$ cat src/rtl/i2c_byte_ctrl.sv
// Byte-level I2C master sequencer: START/WRITE/READ/STOP on quarter-period SCL timing, external shift register.
// Define I2C_CLK_STRETCH_EN to let a slave stretch SCL by freezing the quarter timer in Q1 of DATA/ACK.
module i2c_byte_ctrl #(
  parameter int unsigned QDIV = 4
) (
  input  logic       clk,
  input  logic       rst_an,
  input  logic       cmd_valid,
  input  logic [1:0] cmd,
  output logic       cmd_ready,
  input  logic [7:0] tx_data,
  input  logic       tx_ack,
  output logic [7:0] rx_data,
  output logic       rx_ack,
  output logic       done,
  output logic       busy,
  output logic       sh_clear,
  output logic       sh_shift,
  output logic       sh_load,
  output logic [7:0] sh_parIn,
  output logic       sh_serIn,
  input  logic [3:0] sh_count,
  input  logic       sh_serOut,
  input  logic [7:0] sh_parOut,
  input  logic       scl_in,
  input  logic       sda_in,
  output logic       scl_oe,
  output logic       sda_oe
);

  localparam int unsigned CW = 8;
  localparam logic [CW-1:0] QLAST = CW'(QDIV - 1);

  localparam logic [2:0] IDLE  = 3'd0;
  localparam logic [2:0] START = 3'd1;
  localparam logic [2:0] SETUP = 3'd2;
  localparam logic [2:0] DATA  = 3'd3;
  localparam logic [2:0] ACK   = 3'd4;
  localparam logic [2:0] STOP  = 3'd5;

  localparam logic [1:0] CMD_START = 2'b00;
  localparam logic [1:0] CMD_WRITE = 2'b01;
  localparam logic [1:0] CMD_STOP  = 2'b11;

  logic [2:0]    state, nState;
  logic [CW-1:0] qcnt, nQcnt;
  logic [1:0]    quarter, nQuarter;
  logic          isRead, nIsRead;
  logic          nSclOe, nSdaOe, nClear, nLoad, nShift, nDone, nSerIn, nRxAck;
  logic [7:0]    nParIn, nRxData;
  logic          adv, lastQ, sampleQ1;

`ifndef I2C_CLK_STRETCH_EN
  logic unusedSclIn;
  assign unusedSclIn = scl_in;
`endif

  // State, quarter timer and direction flag
  always_ff @(posedge clk or negedge rst_an) begin
    if (!rst_an) begin
      state   <= IDLE;
      qcnt    <= '0;
      quarter <= '0;
      isRead  <= 1'b0;
    end else begin
      state   <= nState;
      qcnt    <= nQcnt;
      quarter <= nQuarter;
      isRead  <= nIsRead;
    end
  end

  // Next-state, timer and next-output logic; outputs are registered from the upcoming state/quarter
  always_comb begin
    nState   = state;
    nQcnt    = qcnt;
    nQuarter = quarter;
    nIsRead  = isRead;
    nSclOe   = scl_oe;
    nSdaOe   = sda_oe;
    nClear   = 1'b0;
    nLoad    = 1'b0;
    nShift   = 1'b0;
    nDone    = 1'b0;
    nParIn   = sh_parIn;
    nSerIn   = sh_serIn;
    nRxAck   = rx_ack;
    nRxData  = rx_data;
    adv      = 1'b1;
`ifdef I2C_CLK_STRETCH_EN
    if ((state == DATA || state == ACK) && quarter == 2'd1 && !scl_in) adv = 1'b0;
`endif
    lastQ    = (qcnt == QLAST);
    sampleQ1 = adv && lastQ && (quarter == 2'd1);

    case (state)
      IDLE: begin
        if (cmd_valid) begin
          nQcnt    = '0;
          nQuarter = '0;
          case (cmd)
            CMD_START: nState = START;
            CMD_STOP:  nState = STOP;
            CMD_WRITE: begin
              nState  = SETUP;
              nLoad   = 1'b1;
              nParIn  = tx_data;
              nIsRead = 1'b0;
            end
            default: begin
              nState  = SETUP;
              nClear  = 1'b1;
              nIsRead = 1'b1;
            end
          endcase
        end
      end
      SETUP: nState = DATA;
      default: begin
        if (adv) begin
          if (!lastQ) begin
            nQcnt = qcnt + CW'(1);
          end else begin
            nQcnt    = '0;
            nQuarter = quarter + 2'd1;
            if (quarter == 2'd3) begin
              if (state == DATA) begin
                if (sh_count == 4'd8) nState = ACK;
              end else begin
                nState = IDLE;
                nDone  = 1'b1;
              end
            end
          end
        end
      end
    endcase

    case (nState)
      START: begin
        nSclOe = (nQuarter == 2'd3);
        nSdaOe = nQuarter[1];
      end
      STOP: begin
        nSclOe = (nQuarter == 2'd0);
        nSdaOe = (nQuarter != 2'd3);
      end
      DATA: begin
        nSclOe = (nQuarter == 2'd0) || (nQuarter == 2'd3);
        // Write bit taken one cycle into Q0 so a fresh sh_load has settled
        if (nIsRead) nSdaOe = 1'b0;
        else if (state == DATA && quarter == 2'd0 && qcnt == '0) nSdaOe = ~sh_serOut;
        if (state == DATA && sampleQ1) nSerIn = sda_in;
        nShift = (state == DATA) && (nQuarter == 2'd2) && (nQcnt == QLAST);
      end
      ACK: begin
        nSclOe = (nQuarter == 2'd0) || (nQuarter == 2'd3);
        if (state == DATA) begin
          nSdaOe = isRead ? ~tx_ack : 1'b0;
          if (isRead) nRxData = sh_parOut;
        end
        if (state == ACK && !isRead && sampleQ1) nRxAck = sda_in;
      end
      default: ;
    endcase
  end

  // Registered outputs
  always_ff @(posedge clk or negedge rst_an) begin
    if (!rst_an) begin
      scl_oe    <= 1'b0;
      sda_oe    <= 1'b0;
      sh_clear  <= 1'b0;
      sh_load   <= 1'b0;
      sh_shift  <= 1'b0;
      sh_parIn  <= 8'h00;
      sh_serIn  <= 1'b0;
      done      <= 1'b0;
      busy      <= 1'b0;
      cmd_ready <= 1'b1;
      rx_data   <= 8'h00;
      rx_ack    <= 1'b1;
    end else begin
      scl_oe    <= nSclOe;
      sda_oe    <= nSdaOe;
      sh_clear  <= nClear;
      sh_load   <= nLoad;
      sh_shift  <= nShift;
      sh_parIn  <= nParIn;
      sh_serIn  <= nSerIn;
      done      <= nDone;
      busy      <= (nState != IDLE);
      cmd_ready <= (nState == IDLE);
      rx_data   <= nRxData;
      rx_ack    <= nRxAck;
    end
  end

endmodule

$ cat config.mk
export PLATFORM = ihp-sg13g2
export DESIGN_NAME = i2c_byte_ctrl
export DESIGN_NICKNAME = d
export VERILOG_FILES = /design/src/rtl/i2c_byte_ctrl.sv
export SDC_FILE = /design/constraint.sdc
export NUM_CORES = 1
export LEC_CHECK = 0
export BUFFER_PORTS_ARGS = -buffer_cell sg13g2_buf_2
export CAP_MARGIN = 20
export CORE_ASPECT_RATIO = 1.4
export CORE_MARGIN = 24
export CORE_UTILIZATION = 40
export CTS_CLUSTER_SIZE = 4
export DETAILED_ROUTE_END_ITERATION = 8
export MAX_ROUTING_LAYER = Metal4
export SYNTH_ARGS = -nofsm -noshare
export SYNTH_HDL_FRONTEND = slang
export SYNTH_SLANG_ARGS = --single-unit
$ cat constraint.sdc
create_clock -name clk -period 1.6 [get_ports clk]
set_input_delay 0.08 -clock clk [delete_from_list [all_inputs] [get_ports clk]]
set_output_delay 0.08 -clock clk [all_outputs]
set_load 0.01 [all_outputs]
==> summary.md, run 1 <==
| Metric | Value |
|---|---|
| Status | `finished, final reports clean` |
| Fmax | `0.646 GHz` |
| Drt pass-1 iters | `4` |
| Largest net degree at the start of global routing | `9` |
| Drt drc | `0` |
| Post-route cell area | `4380 µm²` |
| Critical path arrival | `1.65 ns` |
| Area delta synth->final | `21.8%` |
| WL per Instance | `25.4 µm` |
| Mean Syn Cell Area | `18.1 µm²` |
| Post-synth top area share | `54.5%` |
| Critical path endpoint category | `flip-flop` |
| Mapped Nets | `228` |
| Core area | `8730 µm²` |
| R2R Setup Slk | `0.05 ns` |
| Final HPWL DP | `5930 µm` |
| Biggest area consumer among synthesized cells | `dfrbpq_1` |
| Non-filler instance count after layout | `281` |
| Global route overflow | `0` |
| Clock root buffer master | `buf_4` |
| IO Pins | `55` |
| Unique masters post-synth | `32` |
| Power per Cell Area | `485 nW/µm²` |
| Antenna violations before repair | `0` |
| Max-cap violations | `0` |
| CP peak stage delay | `0.21 ns` |
| Max-slew headroom at the worst pin | `89.8%` |
| Multiplexer share of the synthesized area | `8.58%` |
| Simple-gate share of the synthesized area | `21.8%` |
| Worst path top cell family by delay | `simple AND/OR/NAND/NOR gates` |
| Worst setup SP type | `flip-flop` |
| ANT cells | `0` |
| Worst-margin pin slew | `0.255 ns` |
| IR drop worst, VDD | `1.89 mV` |
| Worst EP required | `1.70 ns` |
| Global-route wire length before repair | `11200 µm` |
| Critical path class | `flip-flop to flip-flop` |
| Row count | `29` |
| Placed Instances | `270` |
| Worst skew pair latency | `0.22 ns` |
| Xor and xnor fraction of the mapped netlist area | `1.62%` |
| Leak | `290 nW` |
| Worst Skew | `0.00172 ns` |
| Critical Path Fanout Max | `8` |
| Antenna-violating nets left | `0` |
| Worst-path cell chain | `nor4_2 > nand4_1 > buf_1 > nand3b_1 > and3_1 > nor2_2 > nand4_1 > buf_8 > mux2_1` |
| Synth Cell Area | `3590 µm²` |
| H-Tree Depth | `3` |
| Final min period | `1.55 ns` |
| Min Hold Slack | `0.0523 ns` |
| Endpoints failing setup | `0` |
| GRT Total Usage | `6.84%` |
| Height of the die | `160 µm` |
| Clock buffer depth | `2` |
| #FFs+latches synth | `40` |
| Main combinational cell family by area after synthesis | `simple AND/OR/NAND/NOR gates` |
| CTS tree | `built` |
| DIE AREA | `20500 µm²` |
| Crit-path most repeated cell | `nand4_1` |
| CP Buf/Inv Count | `2` |
| Die width | `128 µm` |
| Routability cong. | `0.632` |
| Initial DRC Count | `107` |
| Type of the most critical hold path | `input port to flip-flop` |
| Max-fanout violation count | `0` |
| Clock-pin slew on the worst setup and hold paths | `0.04 ns` |
| RSZ-0062 raised after global routing | `yes` |
| Period utilisation layout | `96.7%` |
| Seq/Total Area, Yosys | `54.5%` |
| Initial Util | `41.2%` |
| WL final | `7140 µm` |
| Hold Fails Final Rpt | `0` |
| CTS sink count | `40` |
| Yosys warnings | `1` |
| Top cells by area, synth | `dfrbpq_1 (55%), mux2_1 (8.6%), nor2_1 (3.2%)` |
| Max-slew violations | `0` |
| Layout cell share with drive strength beyond 1 | `25.6%` |
| Vias in the first global route | `1763` |
| CTS Buf Count | `9` |
| Via count | `1648` |
| Mapped Cells | `199` |
| Placed cell areas | `4210 µm²` |
| Vias per cell | `5.86` |
| Critical-path top delay cell | `nand4_1` |
| # port buffers | `53` |
| Nets | `312` |
| Post-synthesis compound-gate area fraction | `9.18%` |
| TAP cells | `0` |
[power by group]
group | switching (mW) | internal (mW)
logic | 0.137 | 0.109
registers | 0.0385 | 1.43
clock network | 0.201 | 0.206
total | 0.377 | 1.75
[cell families (layout without fill, tap and decap cells)]
family | after synthesis | in the layout
buffers and inverters | 22 | 104
xor gates and xnor gates | 4 | 4
and+or+nand+nor | 83 | 83
DFF | 40 | 40
muxes | 17 | 17
AOI/OAI and AO/OA | 33 | 33
[layout by cell type, fill, tap and decap left out, types with 4 or more instances in the layout]
master,instances
a21oi_1,9
nor2_1,16
nand2b_1,4
buf_2,56
buf_1,22
dfrbpq_1,40
nand2_1,14
a22oi_1,7
buf_4,9
inv_1,14
and2_1,5
mux2_1,17
o21ai_1,12
nand4_1,5
a21o_1,5
nand3_1,9
nor3_1,6
nor4_1,4
[what timing repair did]
item	CTS	global route
hold buffers	1	0
resized for setup	0	2
hold endpoints to repair	1	0
setup endpoints to repair	0	9
setup buffers	0	1
[final cells by class]
class / count / area (µm²)
clock buffer: 9 / 131
fill: 532 / 4360
inverter: 15 / 87.1
multi-input combinational: 137 / 1490
sequential: 40 / 1960
timing repair buffer: 80 / 708
[state kept, by name, summed over array words and instances (netlist names)]
signal and count:
state 3, cmd_ready 1, sh_shift 1, sh_load 1
done 1, scl_oe 1, quarter 2, busy 1
sh_parIn 8, sh_clear 1, qcnt 8, sda_oe 1
sh_serIn 1, isRead 1, rx_ack 1, rx_data 8
[worst reg2reg max path, stage by stage (launching register included)]
cell and delay [ns]:
dfrbpq_1 0.19, nor4_2 0.19, nand4_1 0.21, buf_1 0.11, nand3b_1 0.12, and3_1 0.13
nor2_2 0.07, nand4_1 0.14, buf_8 0.14, mux2_1 0.14
[path summary, 6_finish.rpt]
check | startpoint | end | depth (start not counted)
max in group asynchronous | rst_an | done | 3
worst max-delay path | qcnt[6] | rx_data[6] | 9
worst min-delay path | sh_parOut[7] | rx_data[7] | 2
worst max register to register | qcnt[6] | rx_data[6] | 9
worst min register to register | sda_oe | sda_oe | 2
min in group asynchronous | rst_an | rx_data[2] | 1
[through the flow]
stage	setup WS [ns]	setup TNS [ns]	power [mW]	util [%]
floorplan	0.117	0	1.62	-
global placement	0.114	0	1.72	48.2
detailed placement	0.0914	0	1.73	48.2
CTS	0.0757	0	2.14	49.9
global route	-0.0375	-0.0550	2.22	50.1
finish	0.0525	0	2.12	50.1
[synth_stat cells]
cell / number
a21o_1: 5
a21oi_1: 9
a22oi_1: 7
and2_1: 5
and3_1: 3
and3_2: 1
and4_1: 1
buf_1: 4
buf_2: 1
buf_4: 2
dfrbpq_1: 40
inv_1: 14
inv_4: 1
mux2_1: 17
nand2_1: 14
nand2b_1: 4
nand3_1: 9
nand3b_1: 2
nand4_1: 5
nor2_1: 16
nor2_2: 1
nor2b_1: 2
nor3_1: 6
nor3_2: 1
nor4_1: 5
nor4_2: 1
o21ai_1: 12
or2_1: 3
or3_1: 2
or4_1: 2
xnor2_1: 3
xor2_1: 1
[layer usage]
layer | up-vias | track usage, % | wire length (µm)
Metal4 | 0 | 0 | 115
Metal2 | 736 | 12.9 | 3970
Metal3 | 18 | 7.43 | 3060
Metal5 | - | - | 0
Metal1 | 894 | - | -
Power figures use the tool's default switching activity.
==> run 2: changes to the inputs <==
--- a/config.mk
+++ b/config.mk
@@ -5,14 +5,16 @@
 export SDC_FILE = /design/constraint.sdc
 export NUM_CORES = 1
 export LEC_CHECK = 0
-export BUFFER_PORTS_ARGS = -buffer_cell sg13g2_buf_2
 export CAP_MARGIN = 20
 export CORE_ASPECT_RATIO = 1.4
 export CORE_MARGIN = 24
 export CORE_UTILIZATION = 40
 export CTS_CLUSTER_SIZE = 4
 export DETAILED_ROUTE_END_ITERATION = 8
+export DONT_BUFFER_PORTS = 1
 export MAX_ROUTING_LAYER = Metal4
+export SKIP_LAST_GASP = 1
 export SYNTH_ARGS = -nofsm -noshare
 export SYNTH_HDL_FRONTEND = slang
 export SYNTH_SLANG_ARGS = --single-unit
+export TNS_END_PERCENT = 5
==> summary.md, run 2 (synthesis results as in run 1) <==
| Metric | Value |
|---|---|
| Via count | `1540` |
| Worst setup SP type | `flip-flop` |
| # port buffers | `0` |
| Initial DRC Count | `87` |
| CTS tree | `built` |
| Vias in the first global route | `1559` |
| Antenna-violating nets left | `0` |
| Hold depth | `3` |
| CTS Buf Count | `9` |
| Max-cap violations | `0` |
| Vias per cell | `6.29` |
| GRT Total Usage | `6.50%` |
| Height of the die | `160 µm` |
| Final HPWL DP | `5330 µm` |
| Post-route cell area | `4170 µm²` |
| Worst-path cell chain | `nor4_2 > nand4_1 > buf_2 > nand2_1 > and3_1 > buf_1 > nand2_1 > a21o_1 > a21oi_1` |
| Clock buffer depth | `2` |
| Critical path arrival | `1.57 ns` |
| WHS Endpoint | `sda_oe` |
| Status | `finished, final reports clean` |
| Max-slew violations | `0` |
| Metal4 routed WL | `79 µm` |
| CP Buf/Inv Count | `2` |
| Area delta synth->final | `16.1%` |
| Power per Cell Area | `507 nW/µm²` |
| GRT Metal3 Usage | `7.24%` |
| Metal2 usage | `12.1%` |
| R2R Setup Slk | `0.13 ns` |
| Global-route Metal4 utilization | `0%` |
| Hold Fails Final Rpt | `0` |
| Worst path top cell family by delay | `simple AND/OR/NAND/NOR gates` |
| Fmax | `0.679 GHz` |
| Reg2reg end | `scl_oe` |
| Most frequent cells in the layout | `dfrbpq_1 (40), buf_1 (23), dlygate4sd3_1 (18), mux2_1 (17), nor2_1 (15)` |
| DRT Metal2 WL | `3910 µm` |
| Worst Skew | `0.00704 ns` |
| Non-filler instance count after layout | `245` |
| Period utilisation layout | `92.0%` |
| Endpoints failing setup | `0` |
| IR drop worst, VDD | `1.94 mV` |
| Worst skew pair latency | `0.22 ns` |
| Filler cells | `483` |
| Largest net degree at the start of global routing | `41` |
| Layout cell share with drive strength beyond 1 | `7.76%` |
| Finished Core Util | `47.8%` |
| Row count | `29` |
| WL final | `7110 µm` |
| ANT cells | `0` |
| Type of the most critical hold path | `input port to flip-flop` |
| IO Pins | `55` |
| CTS sink count | `40` |
| Placed cell areas | `3670 µm²` |
| CP peak stage delay | `0.21 ns` |
| WL per Instance | `29.0 µm` |
| Worst EP required | `1.70 ns` |
| Critical-path top delay cell | `dfrbpq_1` |
| Global-route wire length before repair | `10500 µm` |
| Global route overflow | `0` |
| Placed Instances | `210` |
| Drt drc | `0` |
| Routability cong. | `0.623` |
| DIE AREA | `20500 µm²` |
| Nets | `276` |
| TAP cells | `0` |
| Core area | `8730 µm²` |
| Worst-margin pin slew | `0.244 ns` |
| GRT busiest layer | `Metal2` |
| Leak | `314 nW` |
| Die width | `128 µm` |
| Commonest non-fill, non-tap cell in the layout | `dfrbpq_1` |
| Biggest regs | `qcnt x8, rx_data x8, sh_parIn x8` |
| Critical path class | `flip-flop to flip-flop` |
| Critical Path Fanout Max | `8` |
| Final min period | `1.47 ns` |
| Antenna violations before repair | `0` |
| Hold path start | `tx_ack` |
| RSZ-0062 raised after global routing | `yes` |
| DR WL Metal3 | `3120 µm` |
| Clock-pin slew on the worst setup and hold paths | `0.04 ns` |
| H-Tree Depth | `3` |
| Max-fanout violation count | `0` |
| Clock root buffer master | `buf_4` |
| Worst flop-to-flop path startpoint | `qcnt[5]` |
| Initial Util | `41.2%` |
| Crit-path most repeated cell | `nand2_1` |
| R2r worst-path depth | `9` |
| Drt pass-1 iters | `4` |
| Max-slew headroom at the worst pin | `90.3%` |
| Critical path endpoint category | `flip-flop` |
run 2: cell types whose count changed in the layout (fill, tap and decap cells not counted), sizes merged:
cell         previous run  this run
buf                    88        35
dlygate4sd3             1        18
run 2: layout make-up:
class | count | area (µm²) | share of cell area, %
clock buffers | 9 | 131 | 3.13
inverters | 15 | 87.1 | 2.09
multi-input cells | 137 | 1490 | 35.8
flip-flops and latches | 40 | 1960 | 47.0
repair buffers | 44 | 503 | 12.0
run 2: worst max path at each step:
stage / cells after the start / startpoint / end / slack (ns)
2_1_floorplan: 9 / qcnt[6] / rx_data[0] / 0.12
3_3_place_gp: 10 / qcnt[6] / rx_data[6] / 0.09
3_5_place_dp: 10 / qcnt[6] / rx_data[6] / 0.07
4_1_cts: 10 / qcnt[6] / rx_data[1] / 0.06
5_1_grt: 8 / qcnt[5] / sda_oe / -0.03
6_report: 9 / qcnt[5] / scl_oe / 0.13
run 2: where the power goes:
part           switching [mW]  internal (mW)
clock                   0.200          0.206
combinational           0.121          0.102
sequential             0.0529           1.43
run 2: metrics by stage:
step	setup TNS (ns)	power, mW	hold slack [ns]	setup slack, ns
floorplan	0	1.62	0.152	0.117
global placement	0	1.67	0.155	0.0876
detailed placement	0	1.67	0.160	0.0714
CTS	0	2.12	0.0132	0.0591
global route	-0.102	2.19	0.0206	-0.0289
finish	0	2.11	0.0251	0.127
run 2: worst reg2reg max path: cells and delay by family, from the launching register on:
family	cells	stage delay (ns)
buffers and inverters	2	0.31
DFF	1	0.21
AOI/OAI and AO/OA	2	0.18
and+or+nand+nor	5	0.66
run 2: metal layers:
layer | share of wire (%) | vias up
Metal3 | 44 | 16
Metal4 | 1.1 | 0
Metal1 | - | 827
Metal2 | 55 | 697
Metal5 | 0 | -
run 2: repair_timing:
| item | 4_1_cts | 5_1_grt |
|---|---|---|
| hold endpoints to repair | 58 | 0 |
| hold buffers | 18 | 0 |
| resized for setup | 0 | 4 |
| setup buffers | 0 | 1 |
| setup endpoints to repair | 0 | 10 |
==> run 3: changes to the inputs <==
--- a/config.mk
+++ b/config.mk
@@ -13,6 +13,7 @@
 export DETAILED_ROUTE_END_ITERATION = 8
 export DONT_BUFFER_PORTS = 1
 export MAX_ROUTING_LAYER = Metal4
+export SETUP_SLACK_MARGIN = 0.4
 export SKIP_LAST_GASP = 1
 export SYNTH_ARGS = -nofsm -noshare
 export SYNTH_HDL_FRONTEND = slang
==> summary.md, run 3 (synthesis results as in run 1) <==
| Metric | Value |
|---|---|
| Status | `finished, final reports clean` |
| DR WL Metal3 | `3140 µm` |
| CTS tree | `built` |
| GRT Total Usage | `6.66%` |
| Sequential cell area | `1970 µm²` |
| Via count | `1624` |
| Critical path endpoint category | `flip-flop` |
| ANT cells | `0` |
| Worst Skew | `0.00285 ns` |
| Logic pwr share | `10.2%` |
| Final min period | `1.42 ns` |
| IR drop worst, VDD | `2.75 mV` |
| Setup tns final | `0 ns` |
| Initial DRC Count | `99` |
| Height of the die | `160 µm` |
| DRT Metal2 WL | `3920 µm` |
| Clock-pin slew on the worst setup and hold paths | `0.04 ns` |
| Post-route cell area | `4270 µm²` |
| Hold depth | `3` |
| Max-slew violations | `0` |
| Commonest non-fill, non-tap cell in the layout | `dfrbpq_1` |
| Power per Cell Area | `513 nW/µm²` |
| R2R Setup Slk | `0.18 ns` |
| Global-route wire length before repair | `10700 µm` |
| Placed cell areas | `3660 µm²` |
| Die width | `128 µm` |
| Drt drc | `0` |
| Core area | `8730 µm²` |
| Fmax | `0.704 GHz` |
| Clock buffer depth | `2` |
| Max-slew headroom at the worst pin | `88.9%` |
| Max-fanout violation count | `0` |
| Initial Util | `41.2%` |
| H-Tree Depth | `3` |
| Layout cell share with drive strength beyond 1 | `10.2%` |
| Global route overflow | `0` |
| Antenna violations before repair | `0` |
| IO Pins | `55` |
| Worst skew pair latency | `0.22 ns` |
| Final HPWL DP | `5220 µm` |
| Period utilisation layout | `88.8%` |
| Max-cap violations | `0` |
| Hold Fails Final Rpt | `0` |
| Vias per cell | `6.34` |
| Most frequent cells in the layout | `dfrbpq_1 (37), buf_1 (32), dlygate4sd3_1 (19), mux2_1 (17)` |
| Internal | `1.80 mW` |
| Vias in the first global route | `1569` |
| WHS Endpoint | `sda_oe` |
| Critical Path Fanout Max | `8` |
| Area delta synth->final | `18.7%` |
| Critical path arrival | `1.53 ns` |
| Largest net degree at the start of global routing | `41` |
| Finished Core Util | `48.8%` |
| RSZ-0062 raised after global routing | `yes` |
| Worst flop-to-flop path startpoint | `qcnt[7]` |
| Routability cong. | `0.620` |
| Endpoints failing setup | `0` |
| CTS Buf Count | `9` |
| Clock root buffer master | `buf_4` |
| TAP cells | `0` |
| Switching share of total power | `17.8%` |
| Antenna-violating nets left | `0` |
| Biggest regs | `qcnt x8, rx_data x8, sh_parIn x8` |
| DIE AREA | `20500 µm²` |
| WL final | `7200 µm` |
| Clock Power Share | `21.6%` |
| Metal4 routed WL | `134 µm` |
| Nets | `280` |
| Reg power frac | `68.1%` |
| Multi-input gate area | `1500 µm²` |
| Switching power | `0.390 mW` |
| CTS sink count | `40` |
| # port buffers | `0` |
| Hold path start | `tx_ack` |
| Leak | `304 nW` |
| Reg2reg end | `rx_data[3]` |
| WL per Instance | `28.1 µm` |
| Row count | `29` |
| Worst setup SP type | `flip-flop` |
| Critical path class | `flip-flop to flip-flop` |
| Drt pass-1 iters | `4` |
| Filler cells | `493` |
| Worst-margin pin slew | `0.279 ns` |
| Worst EP required | `1.71 ns` |
| R2r worst-path depth | `10` |
| Type of the most critical hold path | `input port to flip-flop` |
run 3: layout make-up:
| cell class | count | share of cell area, % |
|---|---|---|
| Sequential cell | 40 | 46.1 |
| Multi-Input combinational cell | 137 | 35.1 |
| Timing Repair Buffer | 48 | 12.5 |
| Clock buffer | 16 | 4.25 |
| Inverter | 15 | 2.04 |
run 3: critical path, cell delays in order, from the launching register on:
cell and delay [ns]:
dfrbpq_1 0.19, nor4_2 0.17, buf_1 0.11, and2_1 0.10, a22oi_1 0.08, nor2_2 0.12
inv_4 0.07, nor2_2 0.07, nand4_1 0.10, buf_4 0.14, mux2_1 0.14
run 3: power groups by stage:
stage / logic, mW / registers [mW] / clock network (mW)
finish: 0.224 / 1.49 / 0.474
floorplan: 0.130 / 1.50 / 0
CTS: 0.217 / 1.49 / 0.485
global placement: 0.162 / 1.51 / 0
global route: 0.248 / 1.50 / 0.526
detailed placement: 0.165 / 1.51 / 0
run 3: how the worst max path moves through the flow:
stage	start	endpoint	slack (ns)	cells past startpoint
4_1_cts	qcnt[7]	rx_data[1]	0.18	9
2_1_floorplan	qcnt[7]	rx_data[0]	0.18	9
3_3_place_gp	quarter[1]	rx_data[3]	0.10	10
3_5_place_dp	qcnt[7]	rx_data[1]	0.08	10
5_1_grt	qcnt[7]	rx_data[0]	0.04	9
6_report	qcnt[7]	rx_data[3]	0.18	10
run 3: layer usage:
layer   part of all wire, %  global-route usage (%)
Metal5                    0                       -
Metal4                  1.9                  0.0666
Metal3                   44                    7.11
Metal2                   54                    12.7
run 3: repair_timing:
| action | in CTS | in global routing |
|---|---|---|
| setup buffers | 6 | 0 |
| pin swaps | 2 | 0 |
| gates resized for setup | 7 | 1 |
| endpoints found under the setup margin | 25 | 28 |
| hold buffers | 19 | 0 |
| endpoints found under the hold margin | 59 | 0 |
run 3: metrics by stage:
stage               hold slack, ns  total power [mW]  setup slack (ns)  instances
detailed placement           0.156              1.67            0.0830        209
global placement             0.154              1.67             0.104        209
floorplan                    0.152              1.63             0.183        199
global route                0.0122              2.27            0.0376        256
finish                      0.0209              2.19             0.179        256
CTS                         0.0171              2.19             0.177        250
